===== config.mk =====
export PLATFORM = asap7
export DESIGN_NAME = sequence_player
export DESIGN_NICKNAME = d
export VERILOG_FILES = /design/src/rtl/simon_pkg.sv /design/src/rtl/phase_timer.sv /design/src/rtl/sequence_player.sv
export SDC_FILE = /design/constraint.sdc
export NUM_CORES = 1
export LEC_CHECK = 0
export ABC_CLOCK_PERIOD_IN_PS = 1090
export BUFFER_PORTS_ARGS = -buffer_cell BUFx4_ASAP7_75t_R
export CAP_MARGIN = 20
export CORE_ASPECT_RATIO = 2
export CORE_UTILIZATION = 60
export CORNER = WC
export CTS_CLUSTER_SIZE = 16
export DETAILED_ROUTE_END_ITERATION = 10
export GPL_ROUTABILITY_DRIVEN = 0
export PLACE_DENSITY = 0.84
export SLEW_MARGIN = 20
export SYNTH_ARGS = -nofsm -noshare
export SYNTH_HDL_FRONTEND = slang
export SYNTH_SLANG_ARGS = --single-unit

===== constraint.sdc =====
# times in ps, capacitances in fF
create_clock -name clk -period 1090 [get_ports clk]
set_input_delay 0 -clock clk [delete_from_list [all_inputs] [get_ports clk]]
set_output_delay 0 -clock clk [all_outputs]
set_load 3 [all_outputs]

===== src/rtl/simon_pkg.sv =====
// Shared definitions for the Simon game datapath: memory geometry, colour codes
// and the playback FSM state encoding.
package simon_pkg;

    localparam int DATA_W = 6;
    localparam int ADDR_W = 5;

    typedef enum logic [2:0] {IDLE, FETCH, LATCH, ON, OFF, DONE} play_state_t;

    typedef logic [DATA_W-1:0] colour_t;

    function automatic int maxOf(input int a, input int b);
        return (a > b) ? a : b;
    endfunction

endpackage


===== src/rtl/phase_timer.sv =====
// Loadable down-counter shared by the ON and OFF display phases; it parks at
// zero once it gets there and flags that condition.
module phase_timer #(
    parameter int W = 3
) (
    input  logic         clk,
    input  logic         rst_n,
    input  logic         load_i,
    input  logic [W-1:0] load_val_i,
    output logic         zero_o
);
    logic [W-1:0] count_q;
    logic [W-1:0] count_d;

    always_comb begin
        count_d = count_q;
        if (load_i) begin
            count_d = load_val_i;
        end else if (count_q != '0) begin
            count_d = count_q - 1'b1;
        end
    end

    always_ff @(posedge clk or negedge rst_n) begin
        if (!rst_n) begin
            count_q <= '0;
        end else begin
            count_q <= count_d;
        end
    end

    assign zero_o = (count_q == '0);

endmodule


===== src/rtl/sequence_player.sv =====
// Plays back the first `level` colours of the sequence memory on `led`, one
// fetch/latch/on/off round per element, then pulses `done`.
module sequence_player
    import simon_pkg::*;
#(
    parameter int DATA_W     = simon_pkg::DATA_W,
    parameter int ADDR_W     = simon_pkg::ADDR_W,
    parameter int ON_CYCLES  = 4,
    parameter int OFF_CYCLES = 2
) (
    input  logic              clk,
    input  logic              rst_n,
    input  logic              start,
    input  logic              abort,
    input  logic [ADDR_W:0]   level,
    output logic [ADDR_W-1:0] r_ptr,
    output logic              r_en,
    input  logic [DATA_W-1:0] data_Out,
    output logic [DATA_W-1:0] led,
    output logic              busy,
    output logic              done
);
    localparam int TW = $clog2(maxOf(ON_CYCLES, OFF_CYCLES) + 1);

    play_state_t       state_q, state_d;
    logic [ADDR_W:0]   index_q, index_d;
    logic [ADDR_W:0]   lvl_q, lvl_d;
    logic [DATA_W-1:0] led_q, led_d;
    logic [ADDR_W-1:0] r_ptr_q, r_ptr_d;
    logic              r_en_q, busy_q, done_q;

    logic              tmr_load;
    logic [TW-1:0]     tmr_val;
    logic              tmr_zero;

    phase_timer #(.W(TW)) u_timer (
        .clk        (clk),
        .rst_n      (rst_n),
        .load_i     (tmr_load),
        .load_val_i (tmr_val),
        .zero_o     (tmr_zero)
    );

    // Outputs are registered from the next state so each one is visible for
    // exactly the cycle its state occupies.
    always_comb begin
        state_d  = state_q;
        index_d  = index_q;
        lvl_d    = lvl_q;
        led_d    = led_q;
        tmr_load = 1'b0;
        tmr_val  = '0;

        case (state_q)
            IDLE: begin
                if (start) begin
                    lvl_d   = level;
                    index_d = '0;
                    state_d = (level == '0) ? DONE : FETCH;
                end
            end
            FETCH: begin
                state_d = LATCH;
            end
            LATCH: begin
                led_d    = data_Out;
                tmr_load = 1'b1;
                tmr_val  = TW'(ON_CYCLES - 1);
                state_d  = ON;
            end
            ON: begin
                if (tmr_zero) begin
                    led_d    = '0;
                    tmr_load = 1'b1;
                    tmr_val  = TW'(OFF_CYCLES - 1);
                    state_d  = OFF;
                end
            end
            OFF: begin
                if (tmr_zero) begin
                    index_d = index_q + 1'b1;
                    state_d = (index_d == lvl_q) ? DONE : FETCH;
                end
            end
            DONE: begin
                state_d = IDLE;
            end
            default: begin
                state_d = IDLE;
            end
        endcase

        if (abort) begin
            state_d  = IDLE;
            index_d  = '0;
            led_d    = '0;
            tmr_load = 1'b1;
            tmr_val  = '0;
        end
    end

    assign r_ptr_d = (state_d == FETCH) ? index_d[ADDR_W-1:0] : r_ptr_q;

    always_ff @(posedge clk or negedge rst_n) begin
        if (!rst_n) begin
            state_q <= IDLE;
            index_q <= '0;
            lvl_q   <= '0;
            led_q   <= '0;
            r_ptr_q <= '0;
            r_en_q  <= 1'b0;
            busy_q  <= 1'b0;
            done_q  <= 1'b0;
        end else begin
            state_q <= state_d;
            index_q <= index_d;
            lvl_q   <= lvl_d;
            led_q   <= led_d;
            r_ptr_q <= r_ptr_d;
            r_en_q  <= (state_d == FETCH);
            busy_q  <= (state_d != IDLE);
            done_q  <= (state_d == DONE);
        end
    end

    assign r_ptr = r_ptr_q;
    assign r_en  = r_en_q;
    assign led   = led_q;
    assign busy  = busy_q;
    assign done  = done_q;

endmodule


===== asap7_excerpts/config.mk =====
# Excerpt of asap7/config.mk
# The design's config.mk overrides what is set with ?=.
export DONT_USE_CELLS          = *x1p*_ASAP7* *xp*_ASAP7*
export DONT_USE_CELLS          += SDF* ICG*
export IO_PLACER_H             ?= M4
export IO_PLACER_V             ?= M5
export MIN_ROUTING_LAYER       ?= M2
export MIN_CLK_ROUTING_LAYER   ?= M4
export MAX_ROUTING_LAYER       ?= M7

===== asap7_excerpts/tech.lef =====
# Excerpt of asap7/lef/asap7_tech_1x_201209.lef
LAYER M2
  TYPE ROUTING ;
  DIRECTION HORIZONTAL ;
  WIDTH 0.018 ;
  PITCH 0.045 0.036 ;
END M2
LAYER M3
  TYPE ROUTING ;
  DIRECTION VERTICAL ;
  PITCH 0.036 ;
  WIDTH 0.018 ;
END M3
LAYER M4
  TYPE ROUTING ;
  DIRECTION HORIZONTAL ;
  PITCH 0.048 ;
  WIDTH 0.024 ;
END M4
LAYER M5
  TYPE ROUTING ;
  DIRECTION VERTICAL ;
  PITCH 0.048 ;
  WIDTH 0.024 ;
END M5
LAYER M6
  TYPE ROUTING ;
  DIRECTION HORIZONTAL ;
  PITCH 0.064 ;
  WIDTH 0.032 ;
END M6
LAYER M7
  TYPE ROUTING ;
  DIRECTION VERTICAL ;
  PITCH 0.064 ;
  WIDTH 0.032 ;
  TYPE ROUTING ;
  DIRECTION VERTICAL ;
END M7
# Excerpt of asap7/lef/asap7sc7p5t_28_R_1x_220121a.lef
SITE asap7sc7p5t
  CLASS CORE ;
  SIZE 0.054 BY 0.270 ;
END asap7sc7p5t

===== asap7_excerpts/setRC.tcl =====
# Excerpt of asap7/setRC.tcl
# kohm/um and fF/um, for estimates until the routed wires are extracted.
set_layer_rc -layer M2 -resistance 4.62311E-02 -capacitance 1.84542E-01
set_layer_rc -layer M3 -resistance 3.63251E-02 -capacitance 1.53955E-01
set_layer_rc -layer M4 -resistance 2.03083E-02 -capacitance 1.89434E-01
set_layer_rc -layer M5 -resistance 1.93005E-02 -capacitance 1.71593E-01
set_layer_rc -layer M6 -resistance 1.18619E-02 -capacitance 1.76146E-01
set_layer_rc -layer M7 -resistance 1.25311E-02 -capacitance 1.47030E-01
set_wire_rc -signal -resistance 3.23151E-02 -capacitance 1.73323E-01
set_wire_rc -clock -resistance 5.13971E-02 -capacitance 1.44549E-01

===== asap7_excerpts/cells.lib =====
/* Parts of the Liberty data used for synthesis and timing (excerpt, values as in the source).
   Cells: for some kinds of gate, the type with the most total area after synthesis of run 1. Some
   cells of the worst setup path after synthesis of run 1 are included. Some of that path's arcs
   have their delay table, in full. Units and nominal conditions, the same in each file, are given
   once. Other cells, attributes and tables are omitted. */
/* asap7/lib/NLDM/asap7sc7p5t_INVBUF_RVT_SS_nldm_220122.lib.gz */
library (asap7sc7p5t_INVBUF_RVT_SS_nldm_211120) {
  delay_model : table_lookup;
  capacitive_load_unit (1,ff);
  leakage_power_unit : "1pW";
  time_unit : "1ps";
  voltage_unit : "1V";
  nom_temperature : 100;
  nom_voltage : 0.63;
  operating_conditions (PVT_0P63V_100C) {
    process : 1;
    temperature : 100;
    voltage : 0.63;
  }
  lu_table_template (delay_template_7x7_x1) {
    variable_1 : input_net_transition;
    variable_2 : total_output_net_capacitance;
  }
  cell (BUFx2_ASAP7_75t_R) {
    area : 0.0729;
    pin (Y) {
      direction : output;
      function : "A";
      timing () {
        related_pin : "A";
        timing_sense : positive_unate;
        timing_type : combinational;
        cell_rise (delay_template_7x7_x1) {
          index_1 ("5, 10, 20, 40, 80, 160, 320");
          index_2 ("1.44, 2.88, 5.76, 11.52, 23.04, 46.08, 92.16");
          values ( \
            "24.4071, 29.7048, 39.3654, 58.0474, 95.0163, 168.819, 316.285", \
            "26.3042, 31.6256, 41.1868, 59.9505, 96.839, 170.67, 318.201", \
            "29.897, 35.1704, 44.8399, 63.53, 100.531, 174.337, 321.807", \
            "36.702, 41.9959, 51.6744, 70.2806, 107.291, 181.112, 328.579", \
            "46.8935, 52.3365, 62.1418, 80.8792, 117.768, 191.583, 339.081", \
            "60.9308, 66.7068, 76.5867, 95.437, 132.318, 205.994, 353.48", \
            "79.8397, 86.3696, 96.8407, 115.442, 152.355, 226.391, 373.977" \
          );
        }
      }
    }
    pin (A) {
      direction : input;
      capacitance : 0.5065;
    }
  }
  cell (INVx1_ASAP7_75t_R) {
    area : 0.04374;
    leakage_power () {
      value : 707.158;
    }
    pin (Y) {
      direction : output;
      function : "!A";
    }
    pin (A) {
      direction : input;
      capacitance : 0.578766;
    }
  }
}
/* asap7/lib/NLDM/asap7sc7p5t_OA_RVT_SS_nldm_211120.lib.gz */
library (asap7sc7p5t_OA_RVT_SS_nldm_211120) {
  cell (OA21x2_ASAP7_75t_R) {
    area : 0.10206;
    leakage_power () {
      value : 2495.68;
    }
    pin (Y) {
      direction : output;
      function : "(A1 * B) + (A2 * B)";
    }
    pin (A1) {
      direction : input;
      capacitance : 0.513005;
    }
    pin (A2) {
      direction : input;
      capacitance : 0.542924;
    }
    pin (B) {
      direction : input;
      capacitance : 0.531608;
    }
  }
}
/* asap7/lib/NLDM/asap7sc7p5t_SEQ_RVT_SS_nldm_220123.lib */
library (asap7sc7p5t_SEQ_RVT_SS_nldm_220123) {
  cell (DFFASRHQNx1_ASAP7_75t_R) {
    area : 0.37908;
    leakage_power () {
      value : 4004.39;
    }
    pin (QN) {
      direction : output;
      function : "IQN";
    }
    pin (CLK) {
      direction : input;
      capacitance : 0.433982;
    }
    pin (D) {
      direction : input;
      capacitance : 0.527811;
    }
    pin (RESETN) {
      direction : input;
      capacitance : 0.704025;
    }
    pin (SETN) {
      direction : input;
      capacitance : 1.02641;
    }
    ff (IQN,IQNN) {
      clear : "!SETN";
      clocked_on : "CLK";
      next_state : "!D";
      preset : "!RESETN";
    }
  }
}
/* asap7/lib/NLDM/asap7sc7p5t_SIMPLE_RVT_SS_nldm_211120.lib.gz */
library (asap7sc7p5t_SIMPLE_RVT_SS_nldm_211120) {
  lu_table_template (delay_template_7x7_x1) {
    variable_1 : input_net_transition;
    variable_2 : total_output_net_capacitance;
  }
  cell (AND3x1_ASAP7_75t_R) {
    area : 0.08748;
    leakage_power () {
      value : 1507.8;
    }
    pin (Y) {
      direction : output;
      function : "(A * B * C)";
    }
    pin (A) {
      direction : input;
      capacitance : 0.548668;
    }
    pin (B) {
      direction : input;
      capacitance : 0.511133;
    }
    pin (C) {
      direction : input;
      capacitance : 0.510343;
    }
  }
  cell (AND5x2_ASAP7_75t_R) {
    area : 0.2916;
    pin (Y) {
      direction : output;
      function : "(A * B * C * D * E)";
      timing () {
        related_pin : "A";
        timing_sense : positive_unate;
        timing_type : combinational;
        cell_rise (delay_template_7x7_x1) {
          index_1 ("5, 10, 20, 40, 80, 160, 320");
          index_2 ("5.76, 11.52, 23.04, 46.08, 92.16, 184.32, 368.64");
          values ( \
            "61.3198, 82.0046, 119.995, 194.096, 341.746, 636.742, 1226.69", \
            "62.3746, 83.0333, 121.045, 195.158, 342.803, 637.797, 1227.74", \
            "64.7392, 85.4099, 123.415, 197.526, 345.174, 640.26, 1230.11", \
            "70.2745, 90.9256, 129.013, 203.185, 350.82, 645.969, 1235.5", \
            "79.6771, 100.358, 138.425, 212.57, 360.215, 655.317, 1245.18", \
            "92.7146, 113.725, 152.485, 226.824, 374.502, 669.618, 1259.45", \
            "111.355, 132.352, 170.984, 246.092, 394.323, 689.381, 1279.24" \
          );
        }
      }
    }
    pin (A) {
      direction : input;
      capacitance : 0.930814;
    }
    pin (B) {
      direction : input;
      capacitance : 0.885103;
    }
    pin (C) {
      direction : input;
      capacitance : 0.912315;
    }
    pin (D) {
      direction : input;
      capacitance : 0.881985;
    }
    pin (E) {
      direction : input;
      capacitance : 0.86807;
    }
  }
  cell (OR3x1_ASAP7_75t_R) {
    area : 0.08748;
    leakage_power () {
      value : 1201.74;
    }
    pin (Y) {
      direction : output;
      function : "(A) + (B) + (C)";
    }
    pin (A) {
      direction : input;
      capacitance : 0.549179;
    }
    pin (B) {
      direction : input;
      capacitance : 0.510903;
    }
    pin (C) {
      direction : input;
      capacitance : 0.511424;
    }
  }
}

Word-level counts from Yosys, hierarchy flattened
Index checks and enable logic that the tools add are counted.
{"block": "word_totals", "register_bits": 32, "latch_bits": 0, "mem_bits_rw": 0, "rom_bits": 0, "inputBits": 16, "output_inout_bits": 14, "elab_cells": 55, "mem_count": 0}
{"block": "op_classes", "add_sub_neg": 2, "n_mul": 0, "div_mod_pow": 0, "n_lt_le_gt_ge": 0, "eq_ne": 10, "shifts": 0, "n_mux": 22, "bitwise_logic": 0, "n_reduce_logical": 11}
{"cell": "$mux W6", "count": 5}
{"cell": "$mux W3", "count": 9}
{"cell": "$pmux W6 S2", "count": 2}
{"cell": "$pmux W3 S5", "count": 1}
{"cell": "$reduce_bool A3 Y1", "count": 4}
{"cell": "$ne A3 B3 Y1 const B", "count": 3}
{"cell": "$add A6 B1 Y6 const B", "count": 1}
{"cell": "$eq A3 B1 Y1 const B", "count": 2}
{"cell": "$eq A3 B2 Y1 const B", "count": 2}
{"cell": "$eq A3 B3 Y1 const B", "count": 2}
{"cell": "$eq A6 B6 Y1", "count": 1}
{"cell": "$logic_not A3 Y1", "count": 2}
{"cell": "$logic_not A6 Y1", "count": 1}
{"cell": "$pmux W2 S2", "count": 1}
{"cell": "$reduce_and A2 Y1", "count": 2}
{"cell": "$mux W1", "count": 3}
{"cell": "$reduce_and A3 Y1", "count": 1}
{"cell": "$sub A3 B1 Y3 const B", "count": 1}
{"cell": "$pmux W1 S2", "count": 1}
{"cell": "$reduce_bool A2 Y1", "count": 1}

Logic depth before layout (Yosys ltp)
Gate-level depths: netlist of run 1.
{"block": "depth", "ltp_word": 7, "ltp_mapped": 8, "ltp_nobuf": 6}

Modules after synthesis
From an unflattened synthesis of run 1, not the netlist that was laid out.
{"block": "hier_totals", "hier_cells": 176, "area_unflattened_um2": 25.530}
{"mod": "sequence_player", "n_inst": 1, "cells_each": 160, "area_per_inst_um2": 23.299, "seq_area_each_um2": 10.993}
{"mod": "phase_timer", "n_inst": 1, "cells_each": 16, "area_per_inst_um2": 2.231, "seq_area_each_um2": 1.137}

Least setup slack after synthesis of run 1
No wires, ideal clock.
{"block": "synth_timing", "kind": "flip-flop to flip-flop", "startpoint": "register index_q[1]", "endpoint": "register done_q, in the netlist done", "setup_ps": 33.3, "arrival_time_ps": 444.5, "slack_ps": 612.3, "stages_incl_launch_ff": 9, "synth_period_minus_slack_ps": 477.7, "path_cell_list": "DFFASRHQNx1 > BUFx6f > OR5x1 > BUFx6f > NAND3x1 > AND4x1 > AND5x2 > OA211x2 > BUFx2"}
{"block": "synth_via", "elab_chain_cells": 7}
{"item": "start, declared", "line": "sequence_player.sv:26", "rtl": "logic [ADDR_W:0] index_q, index_d;"}
{"item": "start signal, assigned", "line": "sequence_player.sv:116", "rtl": "index_q <= index_d;"}
{"item": "$add A6 B1 Y6", "line": "sequence_player.sv:81", "rtl": "index_d = index_q + 1'b1;"}
{"item": "$eq A6 B6 Y1", "line": "sequence_player.sv:82", "rtl": "state_d = (index_d == lvl_q) ? DONE : FETCH;"}
{"item": "$mux W3", "line": "sequence_player.sv:82"}
{"item": "$mux W3", "line": "sequence_player.sv:80", "rtl": "if (tmr_zero) begin"}
{"item": "$pmux W3 S5", "line": "sequence_player.sv:54", "rtl": "case (state_q)"}
{"item": "$mux W3", "line": "sequence_player.sv:93", "rtl": "if (abort) begin"}
{"item": "$eq A3 B3 Y1", "line": "sequence_player.sv:122", "rtl": "done_q <= (state_d == DONE);"}
{"item": "end signal, assigned", "line": "sequence_player.sv:122"}
{"item": "end, declared", "line": "sequence_player.sv:30", "rtl": "logic r_en_q, busy_q, done_q;"}
Every way passes these cells.
A chain may end at the register's enable or synchronous reset.

Worst setup path after layout of run 1
{"block": "layout_timing", "startpoint": "register index_q[1]", "endpoint": "register r_ptr_q[4], in the netlist r_ptr[4]"}
{"block": "layout_via", "elab_chain_cells": 7, "elab_cells_between_ends": 10, "classes_between": "1 x add/sub; 2 x eq/ne; 7 x mux"}
{"item": "$add A6 B1 Y6 *", "line": "sequence_player.sv:81"}
{"item": "$eq A6 B6 Y1", "line": "sequence_player.sv:82"}
{"item": "$mux W3", "line": "sequence_player.sv:82"}
{"item": "$mux W3", "line": "sequence_player.sv:80"}
{"item": "$pmux W3 S5", "line": "sequence_player.sv:54"}
{"item": "$mux W3", "line": "sequence_player.sv:93"}
{"item": "$eq A3 B1 Y1", "line": "sequence_player.sv:102", "rtl": "assign r_ptr_d = (state_d == FETCH) ? index_d[ADDR_W-1:0] : r_ptr_q;"}
{"item": "end signal, assigned", "line": "sequence_player.sv:119", "rtl": "r_ptr_q <= r_ptr_d;"}
{"item": "end, declared", "line": "sequence_player.sv:29", "rtl": "logic [ADDR_W-1:0] r_ptr_q, r_ptr_d;"}
Every way passes the cells marked *; elsewhere a longest branch is shown, timed or not. The select of a mux whose other input is x is not followed.

Cells and area after synthesis of run 1, for the excerpt's cell types
{"cell": "DFFASRHQNx1", "count": 32, "area_um2": 12.131}
{"cell": "OA21x2", "count": 13, "area_um2": 1.327}
{"cell": "OR3x1", "count": 15, "area_um2": 1.312}
{"cell": "INVx1", "count": 25, "area_um2": 1.094}
{"cell": "AND3x1", "count": 10, "area_um2": 0.875}
{"cell": "BUFx2", "count": 5, "area_um2": 0.364}
{"cell": "AND5x2", "count": 1, "area_um2": 0.292}
{"cell": "types not in the excerpt (23)", "count": 78, "area_um2": 8.675}
{"cell": "total", "count": 179, "area_um2": 26.069}

Slew, load and delay along the worst setup path after synthesis of run 1
No wires, ideal clock.
{"block": "synth_launch", "kind": "flip-flop to flip-flop", "launch_clk_at_ps": 0.0}
{"cell": "DFFASRHQNx1", "arc": "CLK to QN", "edges": "rise to fall", "input_transition_ps": 0.0, "load_cap_fF": 1.12, "arc_delay_ps": 83.7, "out_arrival_ps": 83.7}
{"cell": "BUFx6f", "arc": "A to Y", "edges": "fall to fall", "input_transition_ps": 40.5, "load_cap_fF": 5.96, "arc_delay_ps": 39.4, "out_arrival_ps": 123.1}
{"cell": "OR5x1", "arc": "C to Y", "edges": "fall to fall", "input_transition_ps": 18.0, "load_cap_fF": 1.12, "arc_delay_ps": 73.7, "out_arrival_ps": 196.7}
{"cell": "BUFx6f", "arc": "A to Y", "edges": "fall to fall", "input_transition_ps": 31.0, "load_cap_fF": 5.05, "arc_delay_ps": 35.2, "out_arrival_ps": 231.9}
{"cell": "NAND3x1", "arc": "C to Y", "edges": "fall to rise", "input_transition_ps": 16.2, "load_cap_fF": 0.51, "arc_delay_ps": 23.0, "out_arrival_ps": 254.9}
{"cell": "AND4x1", "arc": "B to Y", "edges": "rise to rise", "input_transition_ps": 32.6, "load_cap_fF": 0.93, "arc_delay_ps": 49.5, "out_arrival_ps": 304.4}
{"cell": "AND5x2", "arc": "A to Y", "edges": "rise to rise", "input_transition_ps": 26.0, "load_cap_fF": 5.74, "arc_delay_ps": 66.3, "out_arrival_ps": 370.7}
{"cell": "OA211x2", "arc": "A1 to Y", "edges": "rise to rise", "input_transition_ps": 54.8, "load_cap_fF": 0.51, "arc_delay_ps": 48.4, "out_arrival_ps": 419.1}
{"cell": "BUFx2", "arc": "A to Y", "edges": "rise to rise", "input_transition_ps": 16.8, "load_cap_fF": 0.53, "arc_delay_ps": 25.4, "out_arrival_ps": 444.5}
{"block": "synth_path_end", "arrival_time_ps": 444.5, "t_required_ps": 1056.7, "slack_ps": 612.3}

==> reports/qor.txt, run 1 <==
Pin count of the biggest net entering global routing: 33
CP max-delay cell: DFFASRHQNx1
Crit path max-delay family: simple AND/OR/NAND/NOR gates
Post-route setup TNS: 0 ps
Least-Margin Pin Slew: 212 ps
Vias per cell: 5.97
Final Non-Filler Cells: 334
Post-DP HPWL: 376 um
Outcome: completed
WP buf/inv: 0
CP Cell Sequence: OR5x1 > NAND3x1 > AND4x1 > AND5x2 > OR3x1 > OA21x2
DR vias: 1,994
IO Count: 30
Final Hold Slack: 6.16 ps
Vias in the first global route: 1,865
# H-tree levels: 2
RSZ-0062 raised after global routing: false
Crit path kind: reg -> reg
Clk root buf: BUFx2
Inserted Diodes: 0
Overflow after GRT: 0
Worst R2R Start: index_q[1]$_DFF_PN0_
Inst Count DP: 299
Synth warnings: 1
CP max stage delay: 144 ps
Period utilization: 48.4%
Power Density: 2020 nW/um2
Buffer depth of the longest clock path: 2
First-pass GRT wire length: 857 um
Num rows: 34
CP required: 1138 ps
Layout Nets: 281
CP endpoint kind: flop
Critical path fanouts, max: 9
TritonCTS Buffers: 5
Maxcap violations: 0
Final slew viol count: 0
Drt pass-1 iters: 3
CTS sink cnt: 32
Final wirelength: 519 um
Core area: 42.1 um2
CTS tree: done
DRC viols: 0
Peak VDD IR: 0.00105 V
Layout cell share with drive strength beyond 1: 38.0%
Fmax: 1900 MHz
Setup Buffers After CTS: 0
# resized after CTS: 0
Die width: 6.66 um
IO Port Bufs: 29
Library cells used by synthesis: 30
Initial Utilization: 61.9%
Die Y: 11.3 um
Worst skew pair latency: 75 ps
GR Util All Layers: 9.03%
Leak: 338 nW
Arr. time, crit path: 575 ps
Crit path from: index_q[1]$_DFF_PN0_
Avg Cell Area, Syn: 0.146 um2
Startpoint types: flop
Wire per inst: 1.55 um
Synth Register Bits: 32
Post-route ant nets: 0
Clk slew on worst S/H paths: 46 ps
1st-iter DRT viols: 57
Sequential area share after synthesis: 46.5%
Post-Syn Area: 26.1 um2
Crit path time final: 527 ps
Slew headroom: 33.8%
Max Clock Skew: 7.03 ps
Hold Path Class: in -> async
Final hold violations: 0
Die ar.: 75.4 um2
Area delta synth->final: 31.6%
Final Setup Violations: 0
Cells after Synth: 179
[state kept, by name, summed over array words and instances (netlist names)]
name and flops:
state_q 3, lvl_q 6, r_en 1, r_ptr 5, index_q 6, u_timer.count_q 3, led 6, done 1
busy 1
[cell families after synthesis]
| kind of cell | synth area share [%] |
|---|---|
| xor+xnor | 2.46 |
| flops | 46.5 |
| compound gates | 15.4 |
| buf+inv | 7.05 |
| other cells | 0.168 |
| simple gates | 28.4 |
[where the power goes]
part | total (mW) | switching [mW] | internal [mW]
Sequential | 0.0274 | 0.00287 | 0.0245
Combinational | 0.0253 | 0.0121 | 0.0129
Clock | 0.0165 | 0.00881 | 0.00765
Total | 0.0692 | 0.0238 | 0.0450
[worst register-to-register path: stages, from the launching register on]
cell         delay (ps)
DFFASRHQNx1         144
OR5x1               120
NAND3x1              45
AND4x1               53
AND5x2               71
OR3x1                37
OA21x2               32
[routing by layer]
metal | up-vias | share of wire, % | GRT usage [%] | wire length [um]
M1 | 756 | - | - | -
M2 | 1081 | 33 | 18.9 | 172
M3 | 127 | 54 | 19.4 | 279
M4 | 30 | 8.3 | 2.13 | 43
M5 | 0 | 4.8 | 3.49 | 25
M6 | 0 | 0 | 0 | 0
M7 | - | 0 | 0 | 0
[placed cells by master, fill, tap and decap left out, types with 2 or more instances in the layout]
cell	synthesis	routed
AO21x1	7	7
NOR3x1	2	2
BUFx2	5	33
AND2x2	7	7
OA21x2	13	13
NAND2x1	7	7
NAND3x1	4	4
AND3x1	10	10
DFFASRHQNx1	32	32
OR3x1	15	15
AOI21x1	4	4
AO22x1	6	6
XNOR2x2	2	2
BUFx4	0	29
OR4x1	4	4
OR2x2	3	3
INVx1	25	25
TIEHIx1	1	32
XOR2x2	2	2
OR5x2	2	2
OR5x1	3	3
NOR2x1	9	9
AND4x1	4	4
OA211x2	4	4
[cells in the mapped netlist, drive strengths merged]
master | count | share of area (%)
OAI21 | 1 | 0.45
XNOR2 | 2 | 1.2
NOR2 | 10 | 3.6
DFFASRHQN | 32 | 47
TIEHI | 1 | 0.17
OA211 | 4 | 1.8
NAND2 | 7 | 2.3
AOI21 | 4 | 1.8
XOR2 | 2 | 1.2
AO21 | 7 | 2.3
OR4 | 5 | 2.0
AND2 | 7 | 2.3
NAND3 | 4 | 2.5
AO22 | 6 | 3.0
OR3 | 15 | 5.0
NOR3 | 2 | 1.2
INV | 25 | 4.2
BUF | 8 | 2.9
AND5 | 1 | 1.1
OA21 | 13 | 5.1
AND4 | 4 | 1.6
AO31 | 1 | 0.89
OR2 | 3 | 1.0
AND3 | 10 | 3.4
OR5 | 5 | 2.3
[stage by stage]
stage / instance area [um2] / utilization (%) / total power [mW] / setup slack [ps]
after detailed placement: 31.6 / 75.1 / 0.0518 / 575
after global placement: 31.6 / 75.1 / 0.0514 / 583
after floorplan: 27.4 / - / 0.0447 / 612
after global routing: 34.3 / 81.4 / 0.0716 / 553
after CTS: 34.2 / 81.2 / 0.0693 / 565
final: 34.3 / 81.4 / 0.0692 / 563
[timing repair]
action / CTS / global route
endpoints found under the hold margin: 48 / 1
hold buffers: 26 / 1
setup endpoints to repair: 0 / 0
[path summary, 6_finish.rpt]
| kind | endpoint | depth (start not counted) | slack [ps] |
|---|---|---|---|
| setup / recovery | r_ptr[4]$_DFFE_PN0P_ | 6 | 563 |
| hold / removal | r_ptr[0]$_DFFE_PN0P_ | 3 | 6 |
| setup reg to reg | r_ptr[4]$_DFFE_PN0P_ | 6 | 563 |
| hold reg to reg | led[0]$_DFFE_PN0P_ | 2 | 103 |
| max in group asynchronous | state_q[0]$_DFF_PN0_ | 3 | 1027 |
| min in group clk | lvl_q[5]$_DFFE_PN0P_ | 4 | 12 |
[cell type report]
class	instances	area (um2)
flip-flops and latches	32	12.1
fillers	188	7.83
clock inverters	1	0.0729
inverters	25	1.09
well taps	68	1.98
tie cells	32	1.40
repair buffers	56	4.93
clock buffers	7	0.642
multi-input cells	113	12.1
Note: power is estimated with default switching activity, not from simulation.
==> run 2, diff against run 1 <==
ABC_CLOCK_PERIOD_IN_PS = 460   (was 1090)
CORE_UTILIZATION = 51   (was 60)
PLACE_DENSITY = 0.77   (was 0.84)
clock period = 460 ps   (was 1090 ps; I/O delays follow)
==> reports/qor.txt, run 2 (synthesis results as in run 1) <==
Arr. time, crit path: 514 ps
GR Util All Layers: 8.32%
Hold Path Class: in -> async
Startpoint types: flop
Final wirelength: 531 um
CP endpoint kind: flop
IO Count: 30
CP required: 509 ps
Pre-CTS setup slack: -6.22 ps
Pin count of the biggest net entering global routing: 33
Clk root buf: BUFx2
DR vias: 2,028
Failing checks: setup timing
Buffer depth of the longest clock path: 2
Vias in the first global route: 2,007
R2R Path End: r_ptr[4]$_DFFE_PN0P_
Fill count: 295
Final hold violations: 0
Power Density: 4590 nW/um2
Least-Margin Pin Slew: 206 ps
Max Clock Skew: 7.64 ps
TritonCTS Buffers: 5
Total Power: 166 uW
Crit path kind: reg -> reg
Layout cell share with drive strength beyond 1: 42.7%
Drt pass-1 iters: 2
Final slew viol count: 0
Die width: 7.06 um
DRC viols: 0
CTS sink cnt: 32
Outcome: complete, but fails checks
Slew headroom: 35.7%
# H-tree levels: 2
Core area: 50.2 um2
Fin util: 72.1%
CTS tree: done
Post-DP HPWL: 408 um
Commonest non-fill, non-tap cell in the layout: BUFx2
Peak VDD IR: 0.00267 V
Die ar.: 85.4 um2
Fmax: 2150 MHz
Final Setup Violations: 2
Wire per inst: 1.48 um
CP Cell Sequence: OR5x1 > NAND3x1 > AND4x2 > AND5x2 > OR3x1 > OA21x2
Final instance area: 36.2 um2
Inserted Diodes: 0
Flop-to-flop setup slack: -5 ps
Die Y: 12.1 um
Area delta synth->final: 38.8%
CP max-delay cell: DFFASRHQNx1
Placed Area: 33.1 um2
IO Port Bufs: 29
Most frequent cells in the layout: BUFx2 (52), DFFASRHQNx1 (32), TIEHIx1 (32), BUFx4 (29), INVx1 (25)
WP buf/inv: 0
Maxcap violations: 0
RSZ-0062 raised after global routing: true
Post-route ant nets: 0
Critical path fanouts, max: 5
Leak: 371 nW
First-pass GRT wire length: 904 um
Worst skew pair latency: 78 ps
R2r worst-path depth: 6
Num rows: 37
Vias per cell: 5.63
Initial Utilization: 52.0%
Worst R2R Start: index_q[2]$_DFF_PN0_
Post-route setup slack: -5.41 ps
1st-iter DRT viols: 35
Crit path max-delay family: simple AND/OR/NAND/NOR gates
Crit path time final: 465 ps
Layout Nets: 301
CP max stage delay: 110 ps
Overflow after GRT: 0
Clk slew on worst S/H paths: 48 ps
Period utilization: 101%
-- run 2: cell count changes in the layout (fill, tap and decap cells not counted), sizes merged --
cell / previous run / this run
AND5: 1 / 2
BUF: 63 / 82
-- run 2: how the worst max path moves through the flow --
stage / depth (start not counted) / startpoint / to / slack (ps)
global route: 6 / index_q[2]$_DFF_PN0_ / r_ptr[4]$_DFFE_PN0P_ / -12
global placement: 6 / index_q[0]$_DFF_PN0_ / r_ptr[4]$_DFFE_PN0P_ / -1
finish: 6 / index_q[2]$_DFF_PN0_ / r_ptr[4]$_DFFE_PN0P_ / -5
detailed placement: 6 / index_q[0]$_DFF_PN0_ / r_ptr[0]$_DFFE_PN0P_ / -6
CTS: 6 / index_q[3]$_DFF_PN0_ / r_ptr[4]$_DFFE_PN0P_ / -2
floorplan: 8 / index_q[0]$_DFF_PN0_ / done$_DFF_PN0_ / -10
-- run 2: layout make-up --
cell class / instances / area, um2 / share of cell area [%]
Multi-Input combinational cell: 114 / 12.4 / 34.2
Sequential cell: 32 / 12.1 / 33.5
Inverter: 25 / 1.09 / 3.02
Clock buffer: 7 / 0.642 / 1.77
Clock inverter: 1 / 0.0729 / 0.202
Tie cell: 32 / 1.40 / 3.87
Tap cell: 74 / 2.16 / 5.97
Timing Repair Buffer: 75 / 6.31 / 17.5
-- run 2: power breakdown --
part           switching, mW  internal (mW)  total [mW]
registers            0.00580         0.0580      0.0638
clock network         0.0208         0.0181      0.0389
logic                 0.0305         0.0326      0.0633
total                 0.0571          0.109       0.166
-- run 2: per-layer routing --
| metal | routed length, um | track usage [%] | vias to the layer above |
|---|---|---|---|
| M2 | 154 | 13.8 | 1113 |
| M5 | 18 | 2.82 | 0 |
| M1 | - | - | 800 |
| M7 | 0 | 0 | - |
| M6 | 0 | 0 | 0 |
| M3 | 319 | 20.1 | 91 |
| M4 | 39 | 3.13 | 24 |
-- run 2: what timing repair did --
item	4_1_cts	5_1_grt
hold endpoints to repair	48	0
gates resized for setup	2	0
gates cloned	1	0
hold buffers	28	0
setup buffers	0	0
pin swaps	1	3
endpoints found under the setup margin	7	6
-- run 2: tightest hold or removal path: stages --
cell and delay [ps]:
BUFx2 19, BUFx4 31, BUFx2 94
-- run 2: per-stage QoR --
stage / hold WS, ps / std cells / TNS [ps]
final: 9.08 / 360 / -7.54
after global routing: 1.49 / 360 / -41.5
after CTS: 6.52 / 360 / -1.63
after detailed placement: 29.3 / 323 / -33.8
after global placement: 29.9 / 323 / -3.29
after floorplan: -28.2 / 210 / -25.6
